<file path="config.mk">
export PLATFORM = ihp-sg13g2
export DESIGN_NAME = alu_seq
export DESIGN_NICKNAME = d
export VERILOG_FILES = /design/src/rtl/alu_seq.sv
export SDC_FILE = /design/constraint.sdc
export NUM_CORES = 1
export LEC_CHECK = 0
export ABC_CLOCK_PERIOD_IN_PS = 3700
export BUFFER_PORTS_ARGS = -buffer_cell sg13g2_buf_2
export CAP_MARGIN = 5
export CORE_MARGIN = 25
export CORE_UTILIZATION = 60
export DETAILED_ROUTE_END_ITERATION = 8
export GPL_TIMING_DRIVEN = 0
export MAX_ROUTING_LAYER = Metal4
export PLACE_DENSITY_LB_ADDON = 0.15
export SKIP_LAST_GASP = 1
export SLEW_MARGIN = 20
export SYNTH_ARGS = -nofsm -noshare
export SYNTH_HDL_FRONTEND = slang
export SYNTH_SLANG_ARGS = --single-unit
</file>
<file path="constraint.sdc">
create_clock -name clk -period 3.7 [get_ports clk]
set_clock_uncertainty 0.05 [all_clocks]
set_input_delay 0.74 -clock clk [delete_from_list [all_inputs] [get_ports clk]]
set_output_delay 0.74 -clock clk [all_outputs]
set_load 0.1 [all_outputs]
</file>
<file path="src/rtl/alu_seq.sv">
// alu_seq: handshaked ADD/SUB/MUL/MOD3 unit with a bit-serial mod-3 engine.
// Define ALU_SEQ_FLAGS_EN to build the {zero, carry, ovf} flag logic; otherwise flags reads 3'b000.
module alu_seq #(
  parameter int WIDTH = 8,
  parameter int OP_W  = 4
) (
  input  logic                 clk,
  input  logic                 rst_n,
  input  logic                 in_valid,
  output logic                 in_ready,
  input  logic [OP_W-1:0]      opcode,
  input  logic [WIDTH-1:0]     num_1,
  input  logic [WIDTH-1:0]     num_2,
  output logic                 out_valid,
  input  logic                 out_ready,
  output logic [2*WIDTH-1:0]   ans,
  output logic                 err,
  output logic [2:0]           flags
);

  localparam int AW    = 2 * WIDTH;
  localparam int CNT_W = (WIDTH > 1) ? $clog2(WIDTH) : 1;

  localparam logic [OP_W-1:0] OP_ADD  = OP_W'(4'h1);
  localparam logic [OP_W-1:0] OP_SUB  = OP_W'(4'h2);
  localparam logic [OP_W-1:0] OP_MUL  = OP_W'(4'h4);
  localparam logic [OP_W-1:0] OP_MOD3 = OP_W'(4'h8);

  typedef enum logic [1:0] {
    S_IDLE,
    S_BUSY,
    S_DONE
  } state_t;

  // One MSB-first step of the residue recurrence r' = (2r + bit) mod 3.
  function automatic logic [1:0] mod3_step(input logic [1:0] r, input logic b);
    logic [1:0] res;
    case ({r, b})
      3'b000:  res = 2'd0;
      3'b001:  res = 2'd1;
      3'b010:  res = 2'd2;
      3'b011:  res = 2'd0;
      3'b100:  res = 2'd1;
      3'b101:  res = 2'd2;
      default: res = 2'd0;
    endcase
    return res;
  endfunction

  state_t            state_q, state_d;
  logic [AW-1:0]     ans_q, ans_d;
  logic              err_q, err_d;
  logic [WIDTH-1:0]  sh_q, sh_d;
  logic [1:0]        r_q, r_d, r_step;
  logic [CNT_W-1:0]  cnt_q, cnt_d;
  logic              accept;
  logic [WIDTH:0]    sum;
  logic [WIDTH-1:0]  diff;
  logic [AW-1:0]     prod;

  assign sum       = {1'b0, num_1} + {1'b0, num_2};
  assign diff      = num_1 - num_2;
  assign prod      = AW'(num_1) * AW'(num_2);
  assign r_step    = mod3_step(r_q, sh_q[WIDTH-1]);

  assign in_ready  = (state_q == S_IDLE) || ((state_q == S_DONE) && out_ready);
  assign accept    = in_valid && in_ready;
  assign out_valid = (state_q == S_DONE);
  assign ans       = ans_q;
  assign err       = err_q;

  always_comb begin
    state_d = state_q;
    ans_d   = ans_q;
    err_d   = err_q;
    sh_d    = sh_q;
    r_d     = r_q;
    cnt_d   = cnt_q;

    case (state_q)
      S_BUSY: begin
        if (cnt_q == '0) begin
          state_d = S_DONE;
          ans_d   = AW'(r_step);
          err_d   = 1'b0;
        end else begin
          r_d   = r_step;
          sh_d  = {sh_q[WIDTH-2:0], 1'b0};
          cnt_d = cnt_q - CNT_W'(1);
        end
      end
      S_DONE: begin
        if (out_ready) state_d = S_IDLE;
      end
      default: ;
    endcase

    // A new accept overrides the DONE->IDLE return so results can stream.
    if (accept) begin
      case (opcode)
        OP_ADD: begin
          state_d = S_DONE;
          ans_d   = AW'(sum);
          err_d   = 1'b0;
        end
        OP_SUB: begin
          state_d = S_DONE;
          ans_d   = AW'(diff);
          err_d   = 1'b0;
        end
        OP_MUL: begin
          state_d = S_DONE;
          ans_d   = prod;
          err_d   = 1'b0;
        end
        OP_MOD3: begin
          state_d = S_BUSY;
          sh_d    = num_1;
          r_d     = 2'd0;
          cnt_d   = CNT_W'(WIDTH - 1);
        end
        default: begin
          state_d = S_DONE;
          ans_d   = '1;
          err_d   = 1'b1;
        end
      endcase
    end
  end

  always_ff @(posedge clk) begin
    if (!rst_n) begin
      state_q <= S_IDLE;
      ans_q   <= '0;
      err_q   <= 1'b0;
    end else begin
      state_q <= state_d;
      ans_q   <= ans_d;
      err_q   <= err_d;
    end
  end

  // Serial engine datapath; an aborted run is discarded by the state reset.
  always_ff @(posedge clk) begin
    sh_q  <= sh_d;
    r_q   <= r_d;
    cnt_q <= cnt_d;
  end

`ifdef ALU_SEQ_FLAGS_EN
  function automatic logic add_ovf(input logic a_msb, input logic b_msb, input logic s_msb);
    return (a_msb == b_msb) && (s_msb != a_msb);
  endfunction

  function automatic logic sub_ovf(input logic a_msb, input logic b_msb, input logic d_msb);
    return (a_msb != b_msb) && (d_msb != a_msb);
  endfunction

  logic [2:0] flags_q, flags_d;

  always_comb begin
    flags_d = flags_q;
    if (accept) begin
      case (opcode)
        OP_ADD:  flags_d = {ans_d == '0, sum[WIDTH],
                            add_ovf(num_1[WIDTH-1], num_2[WIDTH-1], sum[WIDTH-1])};
        OP_SUB:  flags_d = {ans_d == '0, num_1 < num_2,
                            sub_ovf(num_1[WIDTH-1], num_2[WIDTH-1], diff[WIDTH-1])};
        OP_MOD3: flags_d = flags_q;
        default: flags_d = {ans_d == '0, 2'b00};
      endcase
    end else if ((state_q == S_BUSY) && (cnt_q == '0)) begin
      flags_d = {ans_d == '0, 2'b00};
    end
  end

  always_ff @(posedge clk) begin
    if (!rst_n) flags_q <= 3'b000;
    else        flags_q <= flags_d;
  end

  assign flags = flags_q;
`else
  assign flags = 3'b000;
`endif

endmodule

</file>
Yosys cells after proc, flatten, opt, wreduce, memory -nomap -nowiden
Cells that the tools add are included.
{ "word_totals": {"regBits": 32, "latch_bits": 0, "mem_bits_rw": 0, "romBits": 0, "inputBits": 24, "out_inout_bits": 22, "elab_cells": 58, "mem_count": 0} }
{ "classes": {"n_addsub": 3, "multipliers": 1, "div": 0, "n_lt_le_gt_ge": 0, "n_eq_ne": 12, "shifts": 0, "muxes": 26, "bitwise_logic": 0, "reduce_logical": 10} }
{ "op_table": {"columns": ["cell", "n"], "rows": [
  ["$pmux 16 s4", 1],
  ["$mux 16", 3],
  ["$mux 8", 4],
  ["$mul 8x8->16", 1],
  ["$mux 2", 8],
  ["$mux 3", 4],
  ["$add 8x8->9", 1],
  ["$pmux 2 s2", 2],
  ["$sub 8x8->8", 1],
  ["$eq 3x3->1 const B", 2],
  ["$eq 4x1->1 const B", 1],
  ["$eq 4x2->1 const B", 1],
  ["$eq 4x3->1 const B", 1],
  ["$eq 4x4->1 const B", 1],
  ["$reduce_or 2->1", 2],
  ["$eq 3x1->1 const B", 1],
  ["$eq 3x2->1 const B", 1],
  ["$logic_not 3->1", 1],
  ["$mux 1", 3],
  ["$ne 3x1->1 const B", 1],
  ["$ne 3x3->1 const B", 1],
  ["$reduce_and 3->1", 1],
  ["$reduce_bool 3->1", 1],
  ["$reduce_or 3->1", 1],
  ["other kinds (7)", 8]
]} }

Longest topological paths before layout
Gate-level depths: netlist of the first run.
{ "depth": {"ltp_word": 7, "depth_mapped": 19, "depth_no_buf": 15} }

Least setup slack after synthesis of the first run
OpenSTA, ideal clock, no wires.
{ "synth_timing": {"path_kind": "input -> register", "startpoint": "input num_1[0]", "endpoint": "register ans_q[14], in the netlist ans[14]", "setup_ns": 0.128, "t_arrival_ns": 2.891, "required_time_ns": 3.522, "setup_slack_ns": 0.631, "stages": 18, "n_path_buf": 3, "path_cell_list": "buf_2 buf_2 nand4_1 o21ai_1 buf_2 and3_1 o21ai_1 a221oi_1 and3_2 o21ai_1 a221oi_1 o21ai_1 a221oi_1 a221oi_1 nor4_2 a221oi_1 xnor2_1 o21ai_1"} }
{ "synth_between": {"elab_chain_len": 3} }
{ "synth_rtl": {"columns": ["item", "line_no", "source"], "rows": [
  ["start: declaration", "12", "input logic [WIDTH-1:0] num_1,"],
  ["$mul 8x8->16", "63", "assign prod = AW'(num_1) * AW'(num_2);"],
  ["$pmux 16 s4", "100", "case (opcode)"],
  ["$mux 16", "99", "if (accept) begin"],
  ["end signal: assignment", "138", "ans_q <= ans_d;"],
  ["end: declaration", "51", "logic [AW-1:0] ans_q, ans_d;"]
]} }
No other way between the ends.
A chain may end at the register's enable or synchronous reset.

Worst setup path in the final report of the first run
{ "layout_timing": {"startpoint": "input num_1[0]", "endpoint": "register ans_q[12], in the netlist ans[12]"} }
The elaborated chain is that of the path after synthesis.

==> impl_metrics.csv, run 1 <==
group,metric,value,unit
run_status,status,"finished, final reports clean",
job,cap_violations,0,
die,die_area,29400,um^2
clocking,cts_hold_buf,0,
route,drt_iter0_drc,376,
critical_path,reg2reg_slack,1980,ps
sta,hold_viol,0,
logic_synthesis,ys_seq_area_share,17.7,%
pwr,total_power,0.00157,W
logic_synthesis,synth_cell_types,34,
route,post_drt_wl_per_cell,23.0,um
sta,fin_hold_ws,247,ps
route,route.antenna.remaining_nets,0,
grt,grt_pass1_vias,5377,
critical_path,crit_type,"primary input to register",
hold_path,min_from,"err",
layout,fin_util,68.7,%
logic_synthesis,synth-main-ff-cell,"dfrbpq_1",
critical_path,r2r-start,"state_q[0]",
clocking,cts.path.max_buffers,2,
logic_synthesis,synth_seq_cells,32,
grt,antenna_found_initial,0,
logic_synthesis,syn_area_per_cell,11.4,um^2
layout,finalNetCount,903,
route,firstDrtPassIters,5,
hold_path,hp-class,"register to register",
layout,final_cells,877,
route,wirelength,20200,um
sta,period_minus_slack,3470,ps
die,start_util,62.6,%
clocking,cts_buffers,9,
pwr,powerDensity,162,nW/um^2
placed_design,io_buffer_count,27,
clocking,clk_pin_slew,40,ps
pwr,leakage,314,nW
pwr,irDropWorstVdd,4570,uV
grt,grt_usage,13.0,%
grt,grt_max_degree,9,
critical_path,path_max_fanout,8,
die,dieHeight,171,um
route,wl_metal2,9790,um
grt,grt-ovfl-total,0,
sta,slew_viol_final,0,
clocking,cts_sinks,32,
critical_path,cp.required,3740,ps
critical_path,reg2regPathDepth,9,
logic_synthesis,synthCells,774,
die,taps,0,
route,vias,5659,
logic_synthesis,syn_area,8840,um^2
sta,max_freq,288,MHz
die,pin_count,46,
placed_design,dp.cells,866,
logic_synthesis,yosys_warnings,1,
critical_path,reg2reg_to,"ans[13]",
placed_design,gp_congestion,0.658,
sta,drv_fanout,0,
critical_path,cp-end-kind,"register",
clocking,h-tree-depth,3,
critical_path,startpoint,"num_1[0]",
route,metal3WireLength,8800,um
clocking,clk_latency,220,ps
placed_design,post-dp-hpwl,16600,um
die,die_w,171,um
grt,grt_pass1_wl,32700,um
layout,drive_gt1_share,7.41,%
clocking,cts_tree,"done",
route,drc_errors,0,
sta,period_share,93.8,%
layout,diodes,0,
die,core,14100,um^2
layout,nFillCells,777,
sta,finalSetupViolCount,0,
layout,area_delta_synth_final,9.82,%
critical_path,critPathCapture,"ans[12]",
die,row_count,31,
sta,rsz0062_at_grt,"no",
route,via_per_inst,6.45,
clocking,root_buffer,"buf_4",
route,topRoutingLayerUsed,"Metal4",
critical_path,start_kind,"primary input",
sta,tightest_slew,508,ps
sta,slew_headroom,79.7,%
critical_path,arrival,3510,ps
route,wl_metal4,1570,um
## worst max-delay path: stages
cell      delay (ps)
buf_2             90
buf_2            100
buf_1            170
inv_2             60
buf_1            150
nor2_1           190
a21oi_1          200
or3_1            210
a21oi_1          140
o21ai_1          120
a221oi_1         260
o21ai_1          200
a221oi_1         190
a221oi_1          80
nor4_2           150
buf_2            130
xnor2_1          100
a221oi_1         100
nor3_1           130
## cell usage after synthesis, types with 19 or more instances
master    instances  share of area, %
xnor2_1          68                11
a21oi_1          76               7.8
inv_1            36               2.2
nand2b_1         26               2.7
buf_1            41               3.4
a21o_1           19               2.7
a221oi_1         22               3.6
a22oi_1          23               2.8
nand2_1         104               8.5
nand3_1          22               2.3
xor2_1           30               4.9
and2_1           19               2.0
o21ai_1          78               8.0
nor3_1           25               2.6
dfrbpq_1         32                18
nor2_1           50               4.1
## how the worst min path moves through the flow
stage              end  slack, ps  cells after the start
6_report           err        250                      2
5_1_grt            err        280                      2
4_1_cts            err        250                      2
3_5_place_dp       err        240                      2
3_3_place_gp   sh_q[2]        230                      2
2_1_floorplan  sh_q[2]        220                      2
## power breakdown
group | switching (W) | internal [W]
clock network | 0.0000803 | 0.0000887
registers | 0.0000267 | 0.000544
logic | 0.000508 | 0.000320
total | 0.000615 | 0.000953
## sequential cells by signal, summed over array words and instances (netlist names)
signal   flops
ans         16
sh_q         8
cnt_q        3
r_q          2
state_q      2
err          1
## area by class of cell
type	count	area, um^2	share of cell area (%)
buffer	62	561	5.78
sequential	32	1570	16.2
clock buffer	9	131	1.35
timing repair buffer	61	494	5.09
inverter	37	203	2.09
multi-input combinational	641	6490	66.9
tie	35	254	2.62
## cell families (layout without fill, tap and decap cells)
kind of cell	after synthesis	count (layout)	share of synthesized area [%]
AND/OR/NAND/NOR	320	320	31.3
AO/OA/AOI/OAI	218	218	25.0
buffers and inverters	99	169	8.65
XOR/XNOR	98	98	16.1
flip-flops	32	32	17.7
multiplexers	5	5	1.03
other	2	35	0.164
## per-layer routing
metal   vias to the layer above  GRT usage (%)
Metal1                     2842              -
Metal2                     2557           24.4
Metal3                      260           14.0
Metal4                        0          0.419
Metal5                        -              -
## stage by stage
stage	setup WS [ps]	TNS (ps)	instance area, um^2
2_1_floorplan	631	0	9080
3_3_place_gp	187	0	9320
3_5_place_dp	-68.2	-177	9550
4_1_cts	162	0	9680
5_1_grt	7.63	0	9700
6_report	229	0	9700
## layout by cell type (no fill, tap or decap), drive strengths merged, types with 5 or more instances in the layout
| cell type | instances |
|---|---|
| buf | 132 |
| a21oi | 76 |
| a22oi | 23 |
| or2 | 16 |
| nor2b | 16 |
| xor2 | 30 |
| and2 | 19 |
| nor3 | 26 |
| nand3b | 7 |
| nand3 | 22 |
| dfrbpq | 32 |
| nand4 | 7 |
| nor2 | 50 |
| nand2 | 106 |
| and3 | 12 |
| xnor2 | 68 |
| inv | 37 |
| nand2b | 26 |
| mux2 | 5 |
| tiehi | 32 |
| or3 | 8 |
| a221oi | 22 |
| a21o | 19 |
| o21ai | 78 |
## what timing repair did
action                     CTS  global route
setup endpoints to repair    0             4
setup buffers                0             2
resized for setup            0             1
(Power assumes the default switching activity.)
==> run 2: changes to the inputs <==
BUFFER_PORTS_ARGS = not set   (was -buffer_cell sg13g2_buf_2)
DONT_BUFFER_PORTS = 1   (was not set)
==> run 2 against run 1 <==
First-iteration DRC count up 16%. Utilization is 1.8 points lower. Via count decreased by 1.7%. Clock power barely moved. Design area fell by 2.7%. Sequential power increased by 10%. Hold slack better by 11 ps. Setup slack worse by 21 ps. Clock-buffer cell count unchanged. Critical path type unchanged.
==> impl_metrics.csv, run 2 (same netlist as run 1, synthesis figures left out) <==
group,metric,value,unit
sta,max_freq,286,MHz
sta,slew_viol_final,0,
die,pin_count,46,
sta,setup_tns,0,ps
grt,grt_usage,12.6,%
hold_path,hp-class,"register to register",
layout,diodes,0,
die,dieHeight,171,um
die,row_count,31,
sta,period_minus_slack,3490,ps
placed_design,post-dp-hpwl,16500,um
clocking,cts_buffers,9,
critical_path,arrival,3520,ps
sta,layout_setup_ws,208,ps
grt,grt-ovfl-total,0,
critical_path,crit_type,"primary input to register",
placed_design,gp_congestion,0.665,
layout,finalNetCount,874,
grt,antenna_found_initial,0,
sta,hold_viol,0,
clocking,cts_sinks,32,
critical_path,reg2reg_to,"ans[13]",
pwr,irDropWorstVdd,3330,uV
sta,slew_headroom,66.0,%
clocking,clk_latency,210,ps
hold_path,min_to,"sh_q[2]",
route,drc_errors,0,
critical_path,cp-end-kind,"register",
hold_path,hold_depth,2,
route,wirelength,19700,um
pwr,leakage,334,nW
layout,largest_reg_flops,16,
die,die_area,29400,um^2
placed_design,io_buffer_count,0,
route,route.antenna.remaining_nets,0,
sta,drv_fanout,0,
clocking,cts.path.max_buffers,2,
layout,mostFrequentLayoutCell,"nand2_1",
clocking,cts_tree,"done",
critical_path,reg2reg_slack,1970,ps
job,cap_violations,0,
die,die_w,171,um
route,post_drt_wl_per_cell,23.2,um
critical_path,cp.required,3730,ps
pwr,total_power,0.00155,W
clocking,root_buffer,"buf_4",
die,taps,0,
grt,grt_max_degree,9,
clocking,cts_hold_buf,0,
grt,grt_pass1_vias,5145,
layout,fin_util,66.9,%
grt,grt_pass1_wl,31500,um
die,start_util,62.6,%
critical_path,r2r-start,"state_q[0]",
clocking,h-tree-depth,3,
sta,finalSetupViolCount,0,
sta,period_share,94.4,%
sta,rsz0062_at_grt,"no",
clocking,clk_pin_slew,40,ps
route,drt_iter0_drc,435,
sta,fin_hold_ws,258,ps
route,firstDrtPassIters,5,
layout,layout_common_cells,"nand2_1 (103), o21ai_1 (78), a21oi_1 (76), buf_1 (73), xnor2_1 (68)",
hold_path,min_from,"sh_q[2]",
layout,area_delta_synth_final,6.90,%
run_status,status,"finished, final reports clean",
route,vias,5563,
route,via_per_inst,6.56,
critical_path,reg2regPathDepth,9,
critical_path,path_max_fanout,8,
layout,drive_gt1_share,4.48,%
die,core,14100,um^2
pwr,powerDensity,164,nW/um^2
sta,tightest_slew,852,ps
critical_path,start_kind,"primary input",
placed_design,post-place-ws,-97.8,ps
==> run 2: cell count changes in the layout (fill, tap and decap cells not counted) <==
cell    delta
buf_2     -28
buf_1      -1
nor2_1     -1
nor2_2     +1
==> run 2: how the worst max path moves through the flow <==
stage              from  endpoint  slack, ps  cells after the start
5_1_grt        num_1[0]   ans[14]        0.2                     19
3_3_place_gp   num_1[4]   ans[14]        220                     17
3_5_place_dp   num_1[4]   ans[14]       -100                     18
6_report       num_1[3]   ans[14]        210                     17
4_1_cts        num_1[4]   ans[14]        120                     18
2_1_floorplan  num_1[0]   ans[14]        630                     18
==> run 2: worst max-delay path: stages <==
cell	delay, ps
buf_8	60
buf_2	90
buf_1	210
a22oi_1	130
o21ai_1	180
xnor2_1	190
xnor2_1	140
xnor2_1	160
xor2_1	180
a221oi_1	310
o21ai_1	210
a221oi_1	190
a221oi_1	80
nor4_2	210
a221oi_1	170
xnor2_1	160
o21ai_1	110
==> run 2: routing by layer <==
layer | track usage [%] | up-vias | wire length, um
Metal5 | - | - | 0
Metal3 | 13.5 | 291 | 8530
Metal2 | 23.9 | 2498 | 9670
Metal4 | 0.0621 | 0 | 1500
Metal1 | - | 2774 | -
==> run 2: metrics by stage <==
| step | area, um^2 | instances |
|---|---|---|
| floorplan | 9080 | 807 |
| global placement | 9080 | 807 |
| detailed placement | 9310 | 839 |
| CTS | 9440 | 848 |
| global route | 9450 | 848 |
| finish | 9450 | 848 |
==> run 2: report_power, final <==
group / switching (W) / total, W / internal (W)
clock network: 0.0000786 / 0.000168 / 0.0000888
logic: 0.000446 / 0.000749 / 0.000303
registers: 0.0000841 / 0.000628 / 0.000544
total: 0.000609 / 0.00155 / 0.000937
==> run 2: cell type report <==
| type | count | area [um^2] |
|---|---|---|
| multi-input combinational | 641 | 6500 |
| clock buffer | 9 | 131 |
| fill | 759 | 4670 |
| tie | 35 | 254 |
| sequential | 32 | 1570 |
| inverter | 37 | 203 |
| buffer | 62 | 561 |
| timing repair buffer | 32 | 232 |
==> run 2: timing repair <==
| item | 4_1_cts | 5_1_grt |
|---|---|---|
| gates resized for setup | 0 | 2 |
| setup buffers | 0 | 0 |
| endpoints found under the setup margin | 0 | 4 |
==> run 3: changes to the inputs <==
--- a/config.mk
+++ b/config.mk
@@ -8,5 +8,5 @@
 export ABC_CLOCK_PERIOD_IN_PS = 3700
 export CAP_MARGIN = 5
-export CORE_MARGIN = 25
+export CORE_MARGIN = 17
 export CORE_UTILIZATION = 60
 export DETAILED_ROUTE_END_ITERATION = 8
--- a/constraint.sdc
+++ b/constraint.sdc
@@ -3,3 +3,3 @@
 set_input_delay 0.74 -clock clk [delete_from_list [all_inputs] [get_ports clk]]
 set_output_delay 0.74 -clock clk [all_outputs]
-set_load 0.1 [all_outputs]
+set_load 0.01 [all_outputs]
==> run 3 against run 2 <==
Combinational power down 1%. First-iteration DRC count down 7.6%. Largest power group unchanged. Via count down 1.2%. Critical endpoint unchanged.
==> impl_metrics.csv, run 3 (same netlist as run 1, synthesis figures left out) <==
group,metric,value,unit
hold_path,hold_depth,2,
layout,layout_common_cells,"nand2_1 (104), o21ai_1 (78), a21oi_1 (76), buf_1 (73), xnor2_1 (68)",
placed_design,post-place-ws,-60.9,ps
clocking,clk_pin_slew,40,ps
hold_path,min_to,"sh_q[2]",
critical_path,cp-end-kind,"register",
placed_design,post-dp-hpwl,16300,um
pwr,irDropWorstVdd,2050,uV
layout,postLayoutCellArea,9450,um^2
layout,ff_latch_area,1570,um^2
sta,slew_headroom,79.0,%
sta,rsz0062_at_grt,"no",
run_status,status,"finished, final reports clean",
placed_design,io_buffer_count,0,
grt,grt-ovfl-total,0,
placed_design,gp_congestion,0.628,
critical_path,arrival,3470,ps
route,wl_metal2,9870,um
clocking,cts_tree,"done",
sta,period_minus_slack,3430,ps
critical_path,reg2reg_slack,2000,ps
clocking,root_buffer,"buf_4",
die,die_area,24100,um^2
grt,grt_pass1_wl,31600,um
clocking,clk_latency,220,ps
route,firstDrtPassIters,4,
grt,grt_usage,15.3,%
critical_path,reg2regPathDepth,9,
layout,diodes,0,
die,row_count,31,
route,post_drt_wl_per_cell,23.0,um
critical_path,start_kind,"primary input",
hold_path,min_from,"sh_q[2]",
route,wl_metal4,1360,um
sta,tightest_slew,526,ps
sta,slew_viol_final,0,
route,drc_errors,0,
layout,area_delta_synth_final,6.96,%
sta,finalSetupViolCount,0,
die,die_w,155,um
sta,layout_setup_ws,270,ps
pwr,leakage,332,nW
pwr,powerDensity,157,nW/um^2
critical_path,reg2reg_to,"ans[13]",
route,vias,5496,
critical_path,r2r-start,"state_q[0]",
route,metal3WireLength,8300,um
critical_path,crit_type,"primary input to register",
clocking,cts_hold_buf,0,
route,topRoutingLayerUsed,"Metal4",
clocking,h-tree-depth,3,
layout,mostFrequentLayoutCell,"nand2_1",
placed_design,dpl_cell_area,9310,um^2
layout,largest_reg_flops,16,
sta,period_share,92.7,%
sta,max_freq,292,MHz
pwr,total_power,0.00149,W
die,start_util,62.3,%
layout,multi_input_area,6490,um^2
die,dieHeight,155,um
grt,grt_pass1_vias,5199,
critical_path,cp.required,3740,ps
route,wirelength,19500,um
layout,drive_gt1_share,4.48,%
sta,drv_fanout,0,
die,pin_count,46,
job,cap_violations,0,
layout,finalNetCount,875,
route,route.antenna.remaining_nets,0,
die,core,14200,um^2
hold_path,hp-class,"register to register",
grt,grt_max_degree,9,
route,drt_iter0_drc,402,
die,taps,0,
clocking,cts_sinks,32,
sta,fin_hold_ws,249,ps
clocking,cts.path.max_buffers,2,
layout,nFillCells,790,
grt,antenna_found_initial,0,
clocking,cts_buffers,9,
route,via_per_inst,6.47,
critical_path,path_max_fanout,8,
sta,hold_viol,0,
==> run 3: cell types whose count changed in the layout (fill, tap and decap cells not counted) <==
cell	delta
buf_2	+1
nand2_1	+1
nand2_2	-1
==> run 3: layout make-up <==
| cell class | count | area share [%] |
|---|---|---|
| Timing Repair Buffer | 33 | 2.55 |
| Multi-Input combinational cell | 641 | 68.7 |
| Inverter | 37 | 2.15 |
| Clock buffer | 9 | 1.38 |
| Tie cell | 35 | 2.69 |
| Buffer | 62 | 5.93 |
| Sequential cell | 32 | 16.6 |
==> run 3: what timing repair did <==
item / 4_1_cts / 5_1_grt
endpoints found under the hold margin: 0 / 0
setup buffers: 0 / 1
setup endpoints to repair: 0 / 4
resized for setup: 0 / 1
==> run 3: worst max path at each step <==
stage               depth (start not counted)  endpoint  startpoint  slack, ps
CTS                                        18   ans[14]    num_1[0]        150
global route                               19   ans[15]    num_1[0]         30
finish                                     19   ans[14]    num_1[4]        270
floorplan                                  18   ans[14]    num_1[0]        630
detailed placement                         18   ans[14]    num_1[0]        -60
global placement                           17   ans[14]    num_1[4]        240
==> run 3: through the flow <==
step | util (%) | std cells | TNS (ps)
finish | 66.7 | 849 | 0
global route | 66.7 | 849 | 0
CTS | 66.6 | 848 | 0
detailed placement | 65.7 | 839 | -134
global placement | 64.0 | 807 | 0
floorplan | - | 807 | 0
==> run 3: worst max-delay path: stages <==
cell	delay, ps
buf_2	110
buf_2	130
buf_1	190
nand2_1	190
xnor2_1	150
xnor2_1	110
xnor2_1	160
a21oi_1	100
a21oi_1	170
o21ai_1	100
a221oi_1	140
buf_2	120
o21ai_1	130
a221oi_1	180
a221oi_1	80
nor4_2	270
a221oi_1	180
xnor2_1	140
o21ai_1	100
==> run 3: report_power, final <==
group	internal, W	switching, W
clock network	0.0000887	0.0000803
logic	0.000306	0.000435
registers	0.000544	0.0000313
==> run 3: layer usage <==
layer	global-route usage [%]	vias up
Metal4	0.415	0
Metal5	-	-
Metal2	28.5	2482
Metal1	-	2777
Metal3	16.6	237
